<file path="src/rtl/approx_mul_err_sweep.sv">
// Exhaustive error sweep for an NxN approximate multiplier.
// Walks every operand pair and accumulates error statistics.
module approx_mul_err_sweep #(
    parameter int N = 8
) (
    input  logic             clk,
    input  logic             rst,
    input  logic             start,
    output logic [N-1:0]     op_a,
    output logic [N-1:0]     op_b,
    input  logic [2*N-1:0]   prod_in,
    output logic             busy,
    output logic             done,
    output logic [2*N:0]     err_cnt,
    output logic [2*N-1:0]   max_ed,
    output logic [4*N:0]     sum_ed,
    output logic [4*N+1:0]   sum_err
);

    localparam int W = 2 * N;

    typedef enum logic [1:0] {
        IDLE,
        RUN,
        DRAIN,
        DONE
    } state_t;

    state_t       state;
    state_t       nxt;
    logic [W-1:0] idx;
    logic         dcnt;
    logic         go;
    logic         last;

    logic         v1;
    logic [W-1:0] p1;
    logic [W-1:0] e1;
    logic [W-1:0] exact;

    logic [W:0]   diff;
    logic [W-1:0] ed;

    assign go    = start && (state == IDLE || state == DONE);
    assign last  = &idx;
    assign op_a  = idx[W-1:N];
    assign op_b  = idx[N-1:0];
    assign busy  = (state == RUN) || (state == DRAIN);
    assign done  = (state == DONE);
    assign exact = W'(op_a) * W'(op_b);

    assign diff  = {1'b0, p1} - {1'b0, e1};
    assign ed    = (p1 >= e1) ? (p1 - e1) : (e1 - p1);

    // Next-state: sweep until the all-ones index, then flush two cycles.
    always_comb begin
        nxt = state;
        unique case (state)
            IDLE:    if (start) nxt = RUN;
            RUN:     if (last)  nxt = DRAIN;
            DRAIN:   if (dcnt)  nxt = DONE;
            DONE:    if (start) nxt = RUN;
            default: nxt = IDLE;
        endcase
    end

    // State register.
    always_ff @(posedge clk) begin
        if (rst) state <= IDLE;
        else     state <= nxt;
    end

    // Operand index walks {a,b}; holds at all-ones after the last pair.
    always_ff @(posedge clk) begin
        if (rst) begin
            idx  <= '0;
            dcnt <= 1'b0;
        end else begin
            if (go)
                idx <= '0;
            else if (state == RUN && !last)
                idx <= idx + W'(1);
            dcnt <= (state == DRAIN) ? ~dcnt : 1'b0;
        end
    end

    // S1: capture the approximate and exact products of the presented pair.
    always_ff @(posedge clk) begin
        if (rst) begin
            v1 <= 1'b0;
            p1 <= '0;
            e1 <= '0;
        end else begin
            v1 <= (state == RUN);
            p1 <= prod_in;
            e1 <= exact;
        end
    end

    // S2: fold the captured error into the running statistics.
    always_ff @(posedge clk) begin
        if (rst || go) begin
            err_cnt <= '0;
            max_ed  <= '0;
            sum_ed  <= '0;
            sum_err <= '0;
        end else if (v1) begin
            err_cnt <= err_cnt + (W+1)'(ed != '0);
            if (ed > max_ed)
                max_ed <= ed;
            sum_ed  <= sum_ed + (4*N+1)'(ed);
            sum_err <= sum_err + {{(W+1){diff[W]}}, diff};
        end
    end

endmodule

</file>
<file path="config.mk">
export PLATFORM = asap7
export DESIGN_NAME = approx_mul_err_sweep
export DESIGN_NICKNAME = d
export VERILOG_FILES = /design/src/rtl/approx_mul_err_sweep.sv
export SDC_FILE = /design/constraint.sdc
export NUM_CORES = 1
export LEC_CHECK = 0
export BUFFER_PORTS_ARGS = -buffer_cell BUFx2_ASAP7_75t_R
export CAP_MARGIN = 20
export CORE_MARGIN = 1
export CORE_UTILIZATION = 60
export CORNER = TC
export DETAILED_ROUTE_END_ITERATION = 16
export PLACE_DENSITY = 0.82
export SLEW_MARGIN = 20
export SYNTH_ARGS = -nofsm -noshare
export SYNTH_HDL_FRONTEND = slang
export SYNTH_SLANG_ARGS = --single-unit
</file>
<file path="constraint.sdc">
# times in ps, capacitances in fF
create_clock -name clk -period 820 [get_ports clk]
set_input_delay 205 -clock clk [delete_from_list [all_inputs] [get_ports clk]]
set_output_delay 205 -clock clk [all_outputs]
set_load 10 [all_outputs]
</file>
==> results.md, run 1 <==
* Post-CTS setup buffer count at 0
* Worst Hold Class: flop to flop
* Synthesized instance count at 1,749
* Measured slew at the worst slew-check pin at 204 ps
* Die area at 427 sq um
* # port buffers at 136
* Leakage at 222 nW
* Top-count cell post-synth: INVx1
* CTS resizes at 0
* Final Hold Viols at 0
* M2 WL at 1540 um
* Worst path slowest cell: DFFHQNx1
* Tcrit/Tclk final at 0.921
* WL/cell at 2.18 um
* Power Internal at 0.000474 W
* RSZ-0062 raised after global routing: false
* Hpwl dp at 3470 um
* Sequential Power Share at 0.337
* Crit path time final at 755 ps
* Final setup viols at 0
* Skew final at 6.91 ps
* DR vias/cell at 7.85
* Antenna cells at 0
* Max cap viols at 0
* Nets at 1,886
* Top post-synthesis cells by area: DFFHQNx1 (21%), XNOR2x2 (12%), AND2x2 (5.8%)
* Combinational share of power at 0.292
* FMAX at 1320 MHz
* Starting DRC count in detailed routing at 436
* Post-synth top cells: INVx1 (215), XNOR2x2 (157), DFFHQNx1 (152)
* CTS buffer count at 17
* Cell mode on critical path: MAJx2
* Synth Register Bits at 152
* Worst-path clk slew at 18 ps
* Critical path data arrival time at 827 ps
* Post-synth top area share at 0.212
* DRT Wirelength at 4330 um
* GRT Util Overall at 0.121
* Clock tree buffer depth at 2
* Crit-path cells: BUFx3 > INVx1 > OA211x2 > OR2x2 > XOR2x2 > FAx1 > INVx1 > FAx1 > INVx1 > FAx1 > MAJx2 > MAJx2 > MAJx2 > MAJx2 > OA21x2 > OA21x2 > OR3x1 > OA21x2 > MAJx2 > OA21x2 > NOR2x1
* Worst EP required at 892 ps
* Finished Layout Cells at 1,987
* Final WS setup at 65.0 ps
* Sequential element share of the synthesized area at 0.212
* Worst-Skew Late Latency at 89 ps
* Ys async rst share at 0
* FP Rows at 68
* Yosys Warn Count at 1
* Fillcell total at 1,763
* DRT Pass-1 Iters at 4
* Largest net degree at the start of global routing at 54
* M3 WL at 2320 um
* Pwr Density at 3080 nW/um^2
* Fraction of layout instances using a drive strength above 1 at 0.434
* Synthesized net count at 1,797
* Gpl congestion at 0.609
* Htree depth at 4
* Slew Viols, Final at 0
* CP Class: flop to flop
* Via count at 15.6k
* Die Width at 20.7 um
* Global route overflow at 0
* Syn_area_per_cell at 0.120 sq um
* CP peak stage delay at 91 ps
* Max VDD drop at 1.74 mV
* Antenna Nets Post-Route at 0
* Status: complete, no violations
* DR WL M4 at 365 um
* Placed insts at 1,955
* CP Capture Type: flop
* Sw Pwr at 0.000221 W
* CTS tree: built
* Die Height at 20.7 um
* First-pass GRT wire length at 6910 um
* Top Ports at 137
* DRC Markers at 0
* Startpoint Class: flop
* Hold slack at 55.3 ps
* Post-Synthesis Cell Area at 209 sq um
* CTS root buffer: BUFx4
* Slew margin rel. at 0.363
* Pre-CTS worst setup slack at 68.1 ps
* Synth Flop Type: DFFHQNx1
* Hold buffers post-CTS at 0
* Clock network fraction of design power at 0.370
* Synth area leader: DFFHQNx1
* Area overhead of the layout relative to synthesis at 7.70%
* Num Clock Sinks at 152
* Area of the core at 342 sq um
* Crit-path max FO at 10
* Post-synth cell types at 51
* Switching share of power at 0.318
* Setup TNS at 0 ps
* Starting Density at 0.612
* Number of global-route vias before repair at 14.3k
[power by group through the flow]
stage          Sequential [W]  Clock [W]  Combinational, W
2_1_floorplan        0.000238          0          0.000189
3_3_place_gp         0.000242          0          0.000199
3_5_place_dp         0.000242          0          0.000201
4_1_cts              0.000235   0.000258          0.000202
5_1_grt              0.000235   0.000265          0.000210
6_report             0.000234   0.000257          0.000203
[metrics by stage]
stage / utilization / power [W] / area (sq um)
after detailed placement: 0.637 / 0.000444 / 218
final: 0.659 / 0.000695 / 225
after floorplan: - / 0.000427 / 209
after global placement: 0.637 / 0.000441 / 218
after global routing: 0.659 / 0.000710 / 225
after CTS: 0.659 / 0.000695 / 225
[per-layer routing]
layer,vias to the layer above,GRT usage,share of wire
M1,6044,-,-
M6,0,0,0
M3,893,0.270,0.53
M2,8547,0.266,0.36
M7,-,0,0
M4,122,0.0216,0.084
M5,0,0.0249,0.024
[path summary, 6_finish.rpt]
| kind | end | slack (ps) | startpoint | cells after the start |
|---|---|---|---|---|
| setup reg to reg | e1[15] | 65 | idx[9] | 21 |
| hold reg to reg | dcnt | 55 | dcnt | 1 |
| hold / removal | dcnt | 55 | dcnt | 1 |
| setup / recovery | e1[15] | 65 | idx[9] | 21 |
[logic make-up after synthesis]
kind of cell    Yosys count  synth area share
flops                   152             0.212
simple gates            657             0.289
fa+ha+maj                97            0.0709
buf+inv                 303            0.0799
xor+xnor                189             0.145
compound gates          351             0.203
[cells in the final DEF (no fill, tap or decap), drive strengths merged, types with 58 or more instances in the layout]
master  instances
AND2          142
AND3           82
AO21           80
BUF           181
DFFHQN        152
INV           220
MAJ            68
NAND2          84
NOR2           90
OA211          58
OR2            69
OR3            96
XNOR2         166
[layout make-up]
type                       instances  area [sq um]  share of cell area
tap                              136          3.97              0.0176
inverter                         216          9.46              0.0420
multi-input combinational       1294           148               0.658
clock buffer                      24          5.79              0.0257
clock inverter                     8          1.74             0.00770
sequential                       152          44.3               0.197
timing repair buffer             157          11.9              0.0527
[worst max-delay path, delay by kind of cell, from the launching register on]
| family | cells | cell delay (ps) |
|---|---|---|
| AO/OA/AOI/OAI | 5 | 137 |
| XOR/XNOR | 1 | 36 |
| adder cells (fa/ha/maj) | 8 | 306 |
| buffers and inverters | 4 | 100 |
| flip-flops | 1 | 91 |
| AND/OR/NAND/NOR | 3 | 65 |
[registers in the layout, summed over array words and instances (netlist names), 2 cells and up]
| register | flops |
|---|---|
| idx | 16 |
| sum_err | 34 |
| state | 2 |
| e1 | 16 |
| sum_ed | 33 |
| err_cnt | 17 |
| p1 | 16 |
| max_ed | 16 |
Note: power is estimated with default switching activity, not from simulation.
==> run 2: changes to the inputs <==
--- a/config.mk
+++ b/config.mk
@@ -10,6 +10,7 @@
 export CORE_MARGIN = 1
 export CORE_UTILIZATION = 60
 export CORNER = TC
+export CTS_BUF_LIST = BUFx4_ASAP7_75t_R
 export DETAILED_ROUTE_END_ITERATION = 16
 export PLACE_DENSITY = 0.82
 export SLEW_MARGIN = 20
==> run 2 against run 1 <==
  * Combinational power is essentially flat
  * Sequential share of layout area grew 0.31 points
  * Critical path depth is the same
  * Final cell count is the same
  * Critical endpoint unchanged
  * Largest cell class unchanged
  * Routed wire length shrank 0.16%
  * Clock-buffer cell count shrank 7
==> results.md, run 2 (synthesis gave the netlist of run 1 again) <==
* Status: complete, no violations
* Hold buffers post-CTS at 0 (unchanged)
* Area overhead of the layout relative to synthesis at 6.03%
* WP depth at 21 (unchanged)
* CP startpoint: idx[9]
* Hpwl dp at 3470 um (unchanged)
* Largest reg by FF count: sum_err
* Worst r2r src: idx[9]
* CTS tree: built
* Nets at 1,886 (unchanged)
* Worst EP required at 886 ps (-6 ps)
* Post-CTS setup buffer count at 0 (unchanged)
* Measured slew at the worst slew-check pin at 204 ps (-0.367 ps)
* DRT Wirelength at 4320 um (-0.16%)
* Cell depth of the worst flop-to-flop path at 21 (unchanged)
* FMAX at 1320 MHz (-0.34%)
* Hold path startpoint: dcnt
* Fraction of layout instances using a drive strength above 1 at 0.434 (unchanged)
* Worst path slowest cell: DFFHQNx1
* Die area at 427 sq um (unchanged)
* CTS buffer count at 17 (unchanged)
* Gpl congestion at 0.609 (unchanged)
* CP delay by family, top: adder cells
* Die Width at 20.7 um (unchanged)
* Htree depth at 4 (unchanged)
* Num Clock Sinks at 152 (unchanged)
* Setup TNS at 0 ps (unchanged)
* Commonest non-fill, non-tap cell in the layout: INVx1
* Final WS setup at 62.4 ps (-2.58 ps)
* Setup slack, reg-to-reg at 62 ps (-3 ps)
* Final Hold Viols at 0 (unchanged)
* Tcrit/Tclk final at 0.924 (+0.00315)
* CP Capture Type: flop
* First-pass GRT wire length at 6900 um (about the same)
* Worst-Skew Late Latency at 82 ps (-6 ps)
* Global route overflow at 0 (unchanged)
* CP peak stage delay at 94 ps (+3 ps)
* # port buffers at 136 (unchanged)
* Pre-CTS worst setup slack at 68.1 ps (unchanged)
* Pwr Density at 2600 nW/um^2 (-16%)
* Largest net degree at the start of global routing at 54 (unchanged)
* Slew Viols, Final at 0 (unchanged)
* Top flop regs: sum_err: 34 flops, sum_ed: 33 flops, err_cnt: 17 flops
* Antenna cells at 0 (unchanged)
* CTS root buffer: BUFx4
* DRC Markers at 0 (unchanged)
* Top Ports at 137 (unchanged)
* Fillcell total at 1,808 (+2.6%)
* Critical path data arrival time at 823 ps (-4 ps)
* RSZ-0062 raised after global routing: false
* Max cap viols at 0 (unchanged)
* Starting Density at 0.612 (unchanged)
* Hold path cells at 1 (unchanged)
* Most frequent cells in the layout: INVx1 (215), XNOR2x2 (157), DFFHQNx1 (151)
* Via count at 15.5k (-0.84%)
* Crit-path max FO at 10 (unchanged)
* Cell mode on critical path: MAJx2
* Startpoint Class: flop
* CP Class: flop to flop
* Buffers & Inverters on Critical Path at 4 (unchanged)
* CTS resizes at 0 (unchanged)
* Worst-path clk slew at 30 ps (+12 ps)
* Crit-path cells: BUFx3 > INVx1 > OA211x2 > OR2x2 > XOR2x2 > FAx1 > INVx1 > FAx1 > INVx1 > FAx1 > MAJx2 > MAJx2 > MAJx2 > MAJx2 > OA21x2 > OA21x2 > OR3x1 > OA21x2 > MAJx2 > OA21x2 > NOR2x1
* Leakage at 216 nW (-2.8%)
* Starting DRC count in detailed routing at 416 (-4.6%)
* Clock tree buffer depth at 2 (unchanged)
* Slew margin rel. at 0.364 (+0.00115)
* Max VDD drop at 1.20 mV (-31%)
* Worst Hold Class: flop to flop
* FP Rows at 68 (unchanged)
* GRT Util Overall at 0.121 (about the same)
* Crit path time final at 758 ps (+2.58 ps)
* Number of global-route vias before repair at 14.3k (+0.13%)
* Antenna Nets Post-Route at 0 (unchanged)
* Skew final at 8.06 ps (+1.15 ps)
* DR vias/cell at 7.79 (-0.84%)
* Die Height at 20.7 um (unchanged)
* Final setup viols at 0 (unchanged)
* WL/cell at 2.18 um (-0.16%)
* Area of the core at 342 sq um (unchanged)
* DRT Pass-1 Iters at 4 (unchanged)
* Largest register FFs at 34 (unchanged)
run 2: cell types whose count changed in the layout (fill, tap and decap cells not counted), sizes merged:
cell	previous run	this run
BUF	181	174
INV	220	227
run 2: per-layer routing:
| metal | GRT usage | wire length, um | vias up |
|---|---|---|---|
| M7 | 0 | 0 | - |
| M2 | 0.265 | 1550 | 8416 |
| M4 | 0.0261 | 363 | 131 |
| M6 | 0 | 0 | 0 |
| M1 | - | - | 6045 |
| M5 | 0.0221 | 98 | 0 |
| M3 | 0.270 | 2320 | 883 |
run 2: area by class of cell:
type / count / area, sq um / share of cell area
Clock buffer: 17 / 1.74 / 0.00782
Inverter: 216 / 9.46 / 0.0427
Multi-Input combinational cell: 1294 / 148 / 0.668
Sequential cell: 152 / 44.3 / 0.200
Clock inverter: 15 / 2.29 / 0.0103
Timing Repair Buffer: 157 / 11.9 / 0.0535
Tap cell: 136 / 3.97 / 0.0179
run 2: worst register-to-register path: cells and delay by family (launching register included):
family                   cells  stage delay, ps
adder cells (fa/ha/maj)      8             308
AND/OR/NAND/NOR              3              65
AO/OA/AOI/OAI                5             137
flip-flops                   1              94
buffers and inverters        4             101
XOR/XNOR                     1              36
run 2: per-stage QoR:
stage / hold WS [ps] / instance area (sq um) / std cells / power, W / util
5_1_grt: 57.0 / 222 / 1987 / 0.000592 / 0.649
4_1_cts: 55.1 / 222 / 1987 / 0.000577 / 0.649
2_1_floorplan: 52.9 / 209 / 1749 / 0.000427 / -
6_report: 54.9 / 222 / 1987 / 0.000577 / 0.649
3_5_place_dp: 55.1 / 218 / 1955 / 0.000444 / 0.637
3_3_place_gp: 54.8 / 218 / 1955 / 0.000441 / 0.637
run 2: path summary, 6_finish.rpt:
path / endpoint
max: e1[15]
min: dcnt
max reg2reg: e1[15]
min reg2reg: dcnt
run 2: power by group:
| group | switching [W] | internal, W | total (W) |
|---|---|---|---|
| clock network | 0.0000934 | 0.0000475 | 0.000141 |
| registers | 0.00000832 | 0.000224 | 0.000233 |
| logic | 0.000112 | 0.0000906 | 0.000203 |
| total | 0.000214 | 0.000362 | 0.000577 |
==> run 3: changes to the inputs <==
--- a/config.mk
+++ b/config.mk
@@ -11,6 +11,7 @@
 export CORE_UTILIZATION = 60
 export CORNER = TC
 export CTS_BUF_LIST = BUFx4_ASAP7_75t_R
+export CTS_CLUSTER_DIAMETER = 30
 export DETAILED_ROUTE_END_ITERATION = 16
 export PLACE_DENSITY = 0.82
 export SLEW_MARGIN = 20
==> constraint.sdc (replaced) <==
# times in ps, capacitances in fF
create_clock -name clk -period 785 [get_ports clk]
set_input_delay 196.25 -clock clk [delete_from_list [all_inputs] [get_ports clk]]
set_output_delay 196.25 -clock clk [all_outputs]
set_load 10 [all_outputs]
==> run 3 against run 2 <==
  * Total power grew 5.5%
  * Non-clock buffer count grew 2
  * Clock-buffer cell count is the same
  * Clock skew shrank 1.0 ps
  * Routed wire length shrank 0.88%
  * Largest cell class unchanged
  * Cell area grew 0.36%
  * Die area is the same
  * Final cell count grew 0.10%
  * Global-route usage shrank 0.20 points
  * Highest routed layer unchanged
  * Sequential cell count is the same
  * Critical path depth grew 1
  * Combinational power grew 4%
==> results.md, run 3 (synthesis gave the netlist of run 1 again) <==
* Gpl congestion at 0.608 (-0.23%)
* CTS tree: built
* Max cap viols at 0 (unchanged)
* Hold buffers post-CTS at 0 (unchanged)
* Fraction of layout instances using a drive strength above 1 at 0.435 (+0.000611)
* # port buffers at 136 (unchanged)
* DRT Wirelength at 4290 um (-0.88%)
* Starting DRC count in detailed routing at 426 (+2.4%)
* Largest register FFs at 34 (unchanged)
* GRT Util Overall at 0.119 (-0.00197)
* Largest net degree at the start of global routing at 96 (+78%)
* DRC Markers at 0 (unchanged)
* Crit-path cells: OR4x1 > INVx1 > FAx1 > XOR2x2 > FAx1 > INVx1 > FAx1 > INVx1 > FAx1 > MAJx2 > MAJx2 > MAJx2 > MAJx2 > OR2x2 > AO21x1 > AO21x1 > OA21x2 > OA21x2 > OA21x2 > OA22x2 > XOR2x2 > AND2x2
* Startpoint Class: flop
* Htree depth at 4 (unchanged)
* Overall Power at 0.000608 W (+5.5%)
* Worst Hold Class: flop to flop
* Max VDD drop at 1.09 mV (-9.1%)
* FP Rows at 68 (unchanged)
* Status: complete, no violations
* DR WL M4 at 362 um (-0.28%)
* Crit path time final at 757 ps (-0.510 ps)
* Area of the core at 342 sq um (unchanged)
* CTS buffer count at 17 (unchanged)
* RSZ-0062 raised after global routing: false
* Crit-path max FO at 7 (-3)
* Tcrit/Tclk final at 0.964 (+0.0405)
* Hold path cells at 1 (unchanged)
* Clock tree buffer depth at 2 (unchanged)
* M2 WL at 1530 um (-0.91%)
* Hpwl dp at 3410 um (-1.9%)
* WP depth at 22 (+4.8%)
* Final WS setup at 27.9 ps (-34.5 ps)
* DRT Pass-1 Iters at 4 (unchanged)
* M3 WL at 2300 um (-0.60%)
* Final setup viols at 0 (unchanged)
* Starting Density at 0.612 (unchanged)
* Cell depth of the worst flop-to-flop path at 22 (+4.8%)
* Slew Viols, Final at 0 (unchanged)
* Commonest non-fill, non-tap cell in the layout: INVx1
* Area overhead of the layout relative to synthesis at 6.40%
* CP Class: flop to flop
* CP peak stage delay at 82 ps (-12 ps)
* Largest reg by FF count: sum_err
* CTS resizes at 0 (unchanged)
* Worst-path clk slew at 29 ps (about the same)
* Leakage at 217 nW (+0.51%)
* Slew margin rel. at 0.338 (-0.0263)
* Buffers & Inverters on Critical Path at 3 (-1)
* CP Capture Type: flop
* Worst path slowest cell: DFFHQNx1
* Die area at 427 sq um (unchanged)
* Antenna cells at 0 (unchanged)
* Via count at 15.6k (+1.1%)
* Setup TNS at 0 ps (unchanged)
* Number of global-route vias before repair at 14.3k (-0.18%)
* Critical path data arrival time at 824 ps (about the same)
* Final Hold Viols at 0 (unchanged)
* Most frequent cells in the layout: INVx1 (215), XNOR2x2 (157), DFFHQNx1 (151)
* Global route overflow at 0 (unchanged)
* Measured slew at the worst slew-check pin at 212 ps (+8.41 ps)
* Worst EP required at 851 ps (-34 ps)
* WL/cell at 2.15 um (-0.98%)
* Final core utilization at 0.651 (+0.00230)
* Nets at 1,888 (+0.11%)
* DR top layer: M5
* Die Height at 20.7 um (unchanged)
* Skew final at 7.06 ps (-1.00 ps)
* Die Width at 20.7 um (unchanged)
* Top Ports at 137 (unchanged)
* Top flop regs: sum_err: 34 flops, sum_ed: 33 flops, err_cnt: 17 flops
* Post-CTS setup buffer count at 0 (unchanged)
* Worst-Skew Late Latency at 82 ps (about the same)
* Pwr Density at 2730 nW/um^2 (+5.1%)
* Num Clock Sinks at 152 (unchanged)
* FMAX at 1320 MHz (about the same)
* DR vias/cell at 7.87 (+1.0%)
* First-pass GRT wire length at 6820 um (-1.1%)
* Antenna Nets Post-Route at 0 (unchanged)
* Pre-CTS worst setup slack at 37.0 ps (-31.1 ps)
* CP delay by family, top: adder cells
* CTS root buffer: BUFx4
run 3: cell types whose count changed in the layout (fill, tap and decap cells not counted):
| cell | previous run | this run |
|---|---|---|
| INVx4 | 5 | 1 |
| CKINVDCx8 | 0 | 1 |
| INVx2 | 3 | 1 |
| INVx5 | 2 | 1 |
| INVx6 | 0 | 2 |
| CKINVDCx6p67 | 1 | 2 |
| BUFx3 | 19 | 20 |
| INVx3 | 1 | 4 |
| BUFx6f | 2 | 3 |
run 3: final cells by class:
cell class	instances	area, sq um
Sequential cell	152	44.3
Multi-Input combinational cell	1294	148
Clock buffer	17	1.74
Inverter	216	9.46
Clock inverter	15	2.84
Tap cell	136	3.97
Timing Repair Buffer	159	12.1
Fill cell	1840	119
run 3: routing by layer:
metal  up-vias  track usage
M1        6045            -
M2        8598        0.264
M3         893        0.265
M4         111       0.0197
M5           0       0.0244
M6           0            0
M7           -            0
run 3: worst reg2reg max path, delay by kind of cell, from the launching register on:
family	cells	stage delay [ps]
adder cells (fa/ha/maj)	8	294
AO/OA/AOI/OAI	6	142
AND/OR/NAND/NOR	3	93
flip-flops	1	82
XOR/XNOR	2	81
buffers and inverters	3	53
run 3: final timing paths:
check | from | endpoint | slack [ps]
hold / removal | dcnt | dcnt | 55
hold reg to reg | dcnt | dcnt | 55
setup / recovery | idx[9] | e1[14] | 28
setup reg to reg | idx[9] | e1[14] | 28
run 3: power breakdown:
group          switching (W)  internal [W]
combinational       0.000118     0.0000945
sequential        0.00000787      0.000234
clock               0.000102     0.0000517
total               0.000228      0.000381
run 3: per-stage QoR:
| step | std cells | area (sq um) | hold slack, ps |
|---|---|---|---|
| after global routing | 1989 | 223 | 58.6 |
| final | 1989 | 223 | 55.0 |
| after global placement | 1957 | 218 | 54.8 |
| after CTS | 1989 | 223 | 55.1 |
| after floorplan | 1749 | 209 | 52.9 |
| after detailed placement | 1957 | 218 | 55.2 |
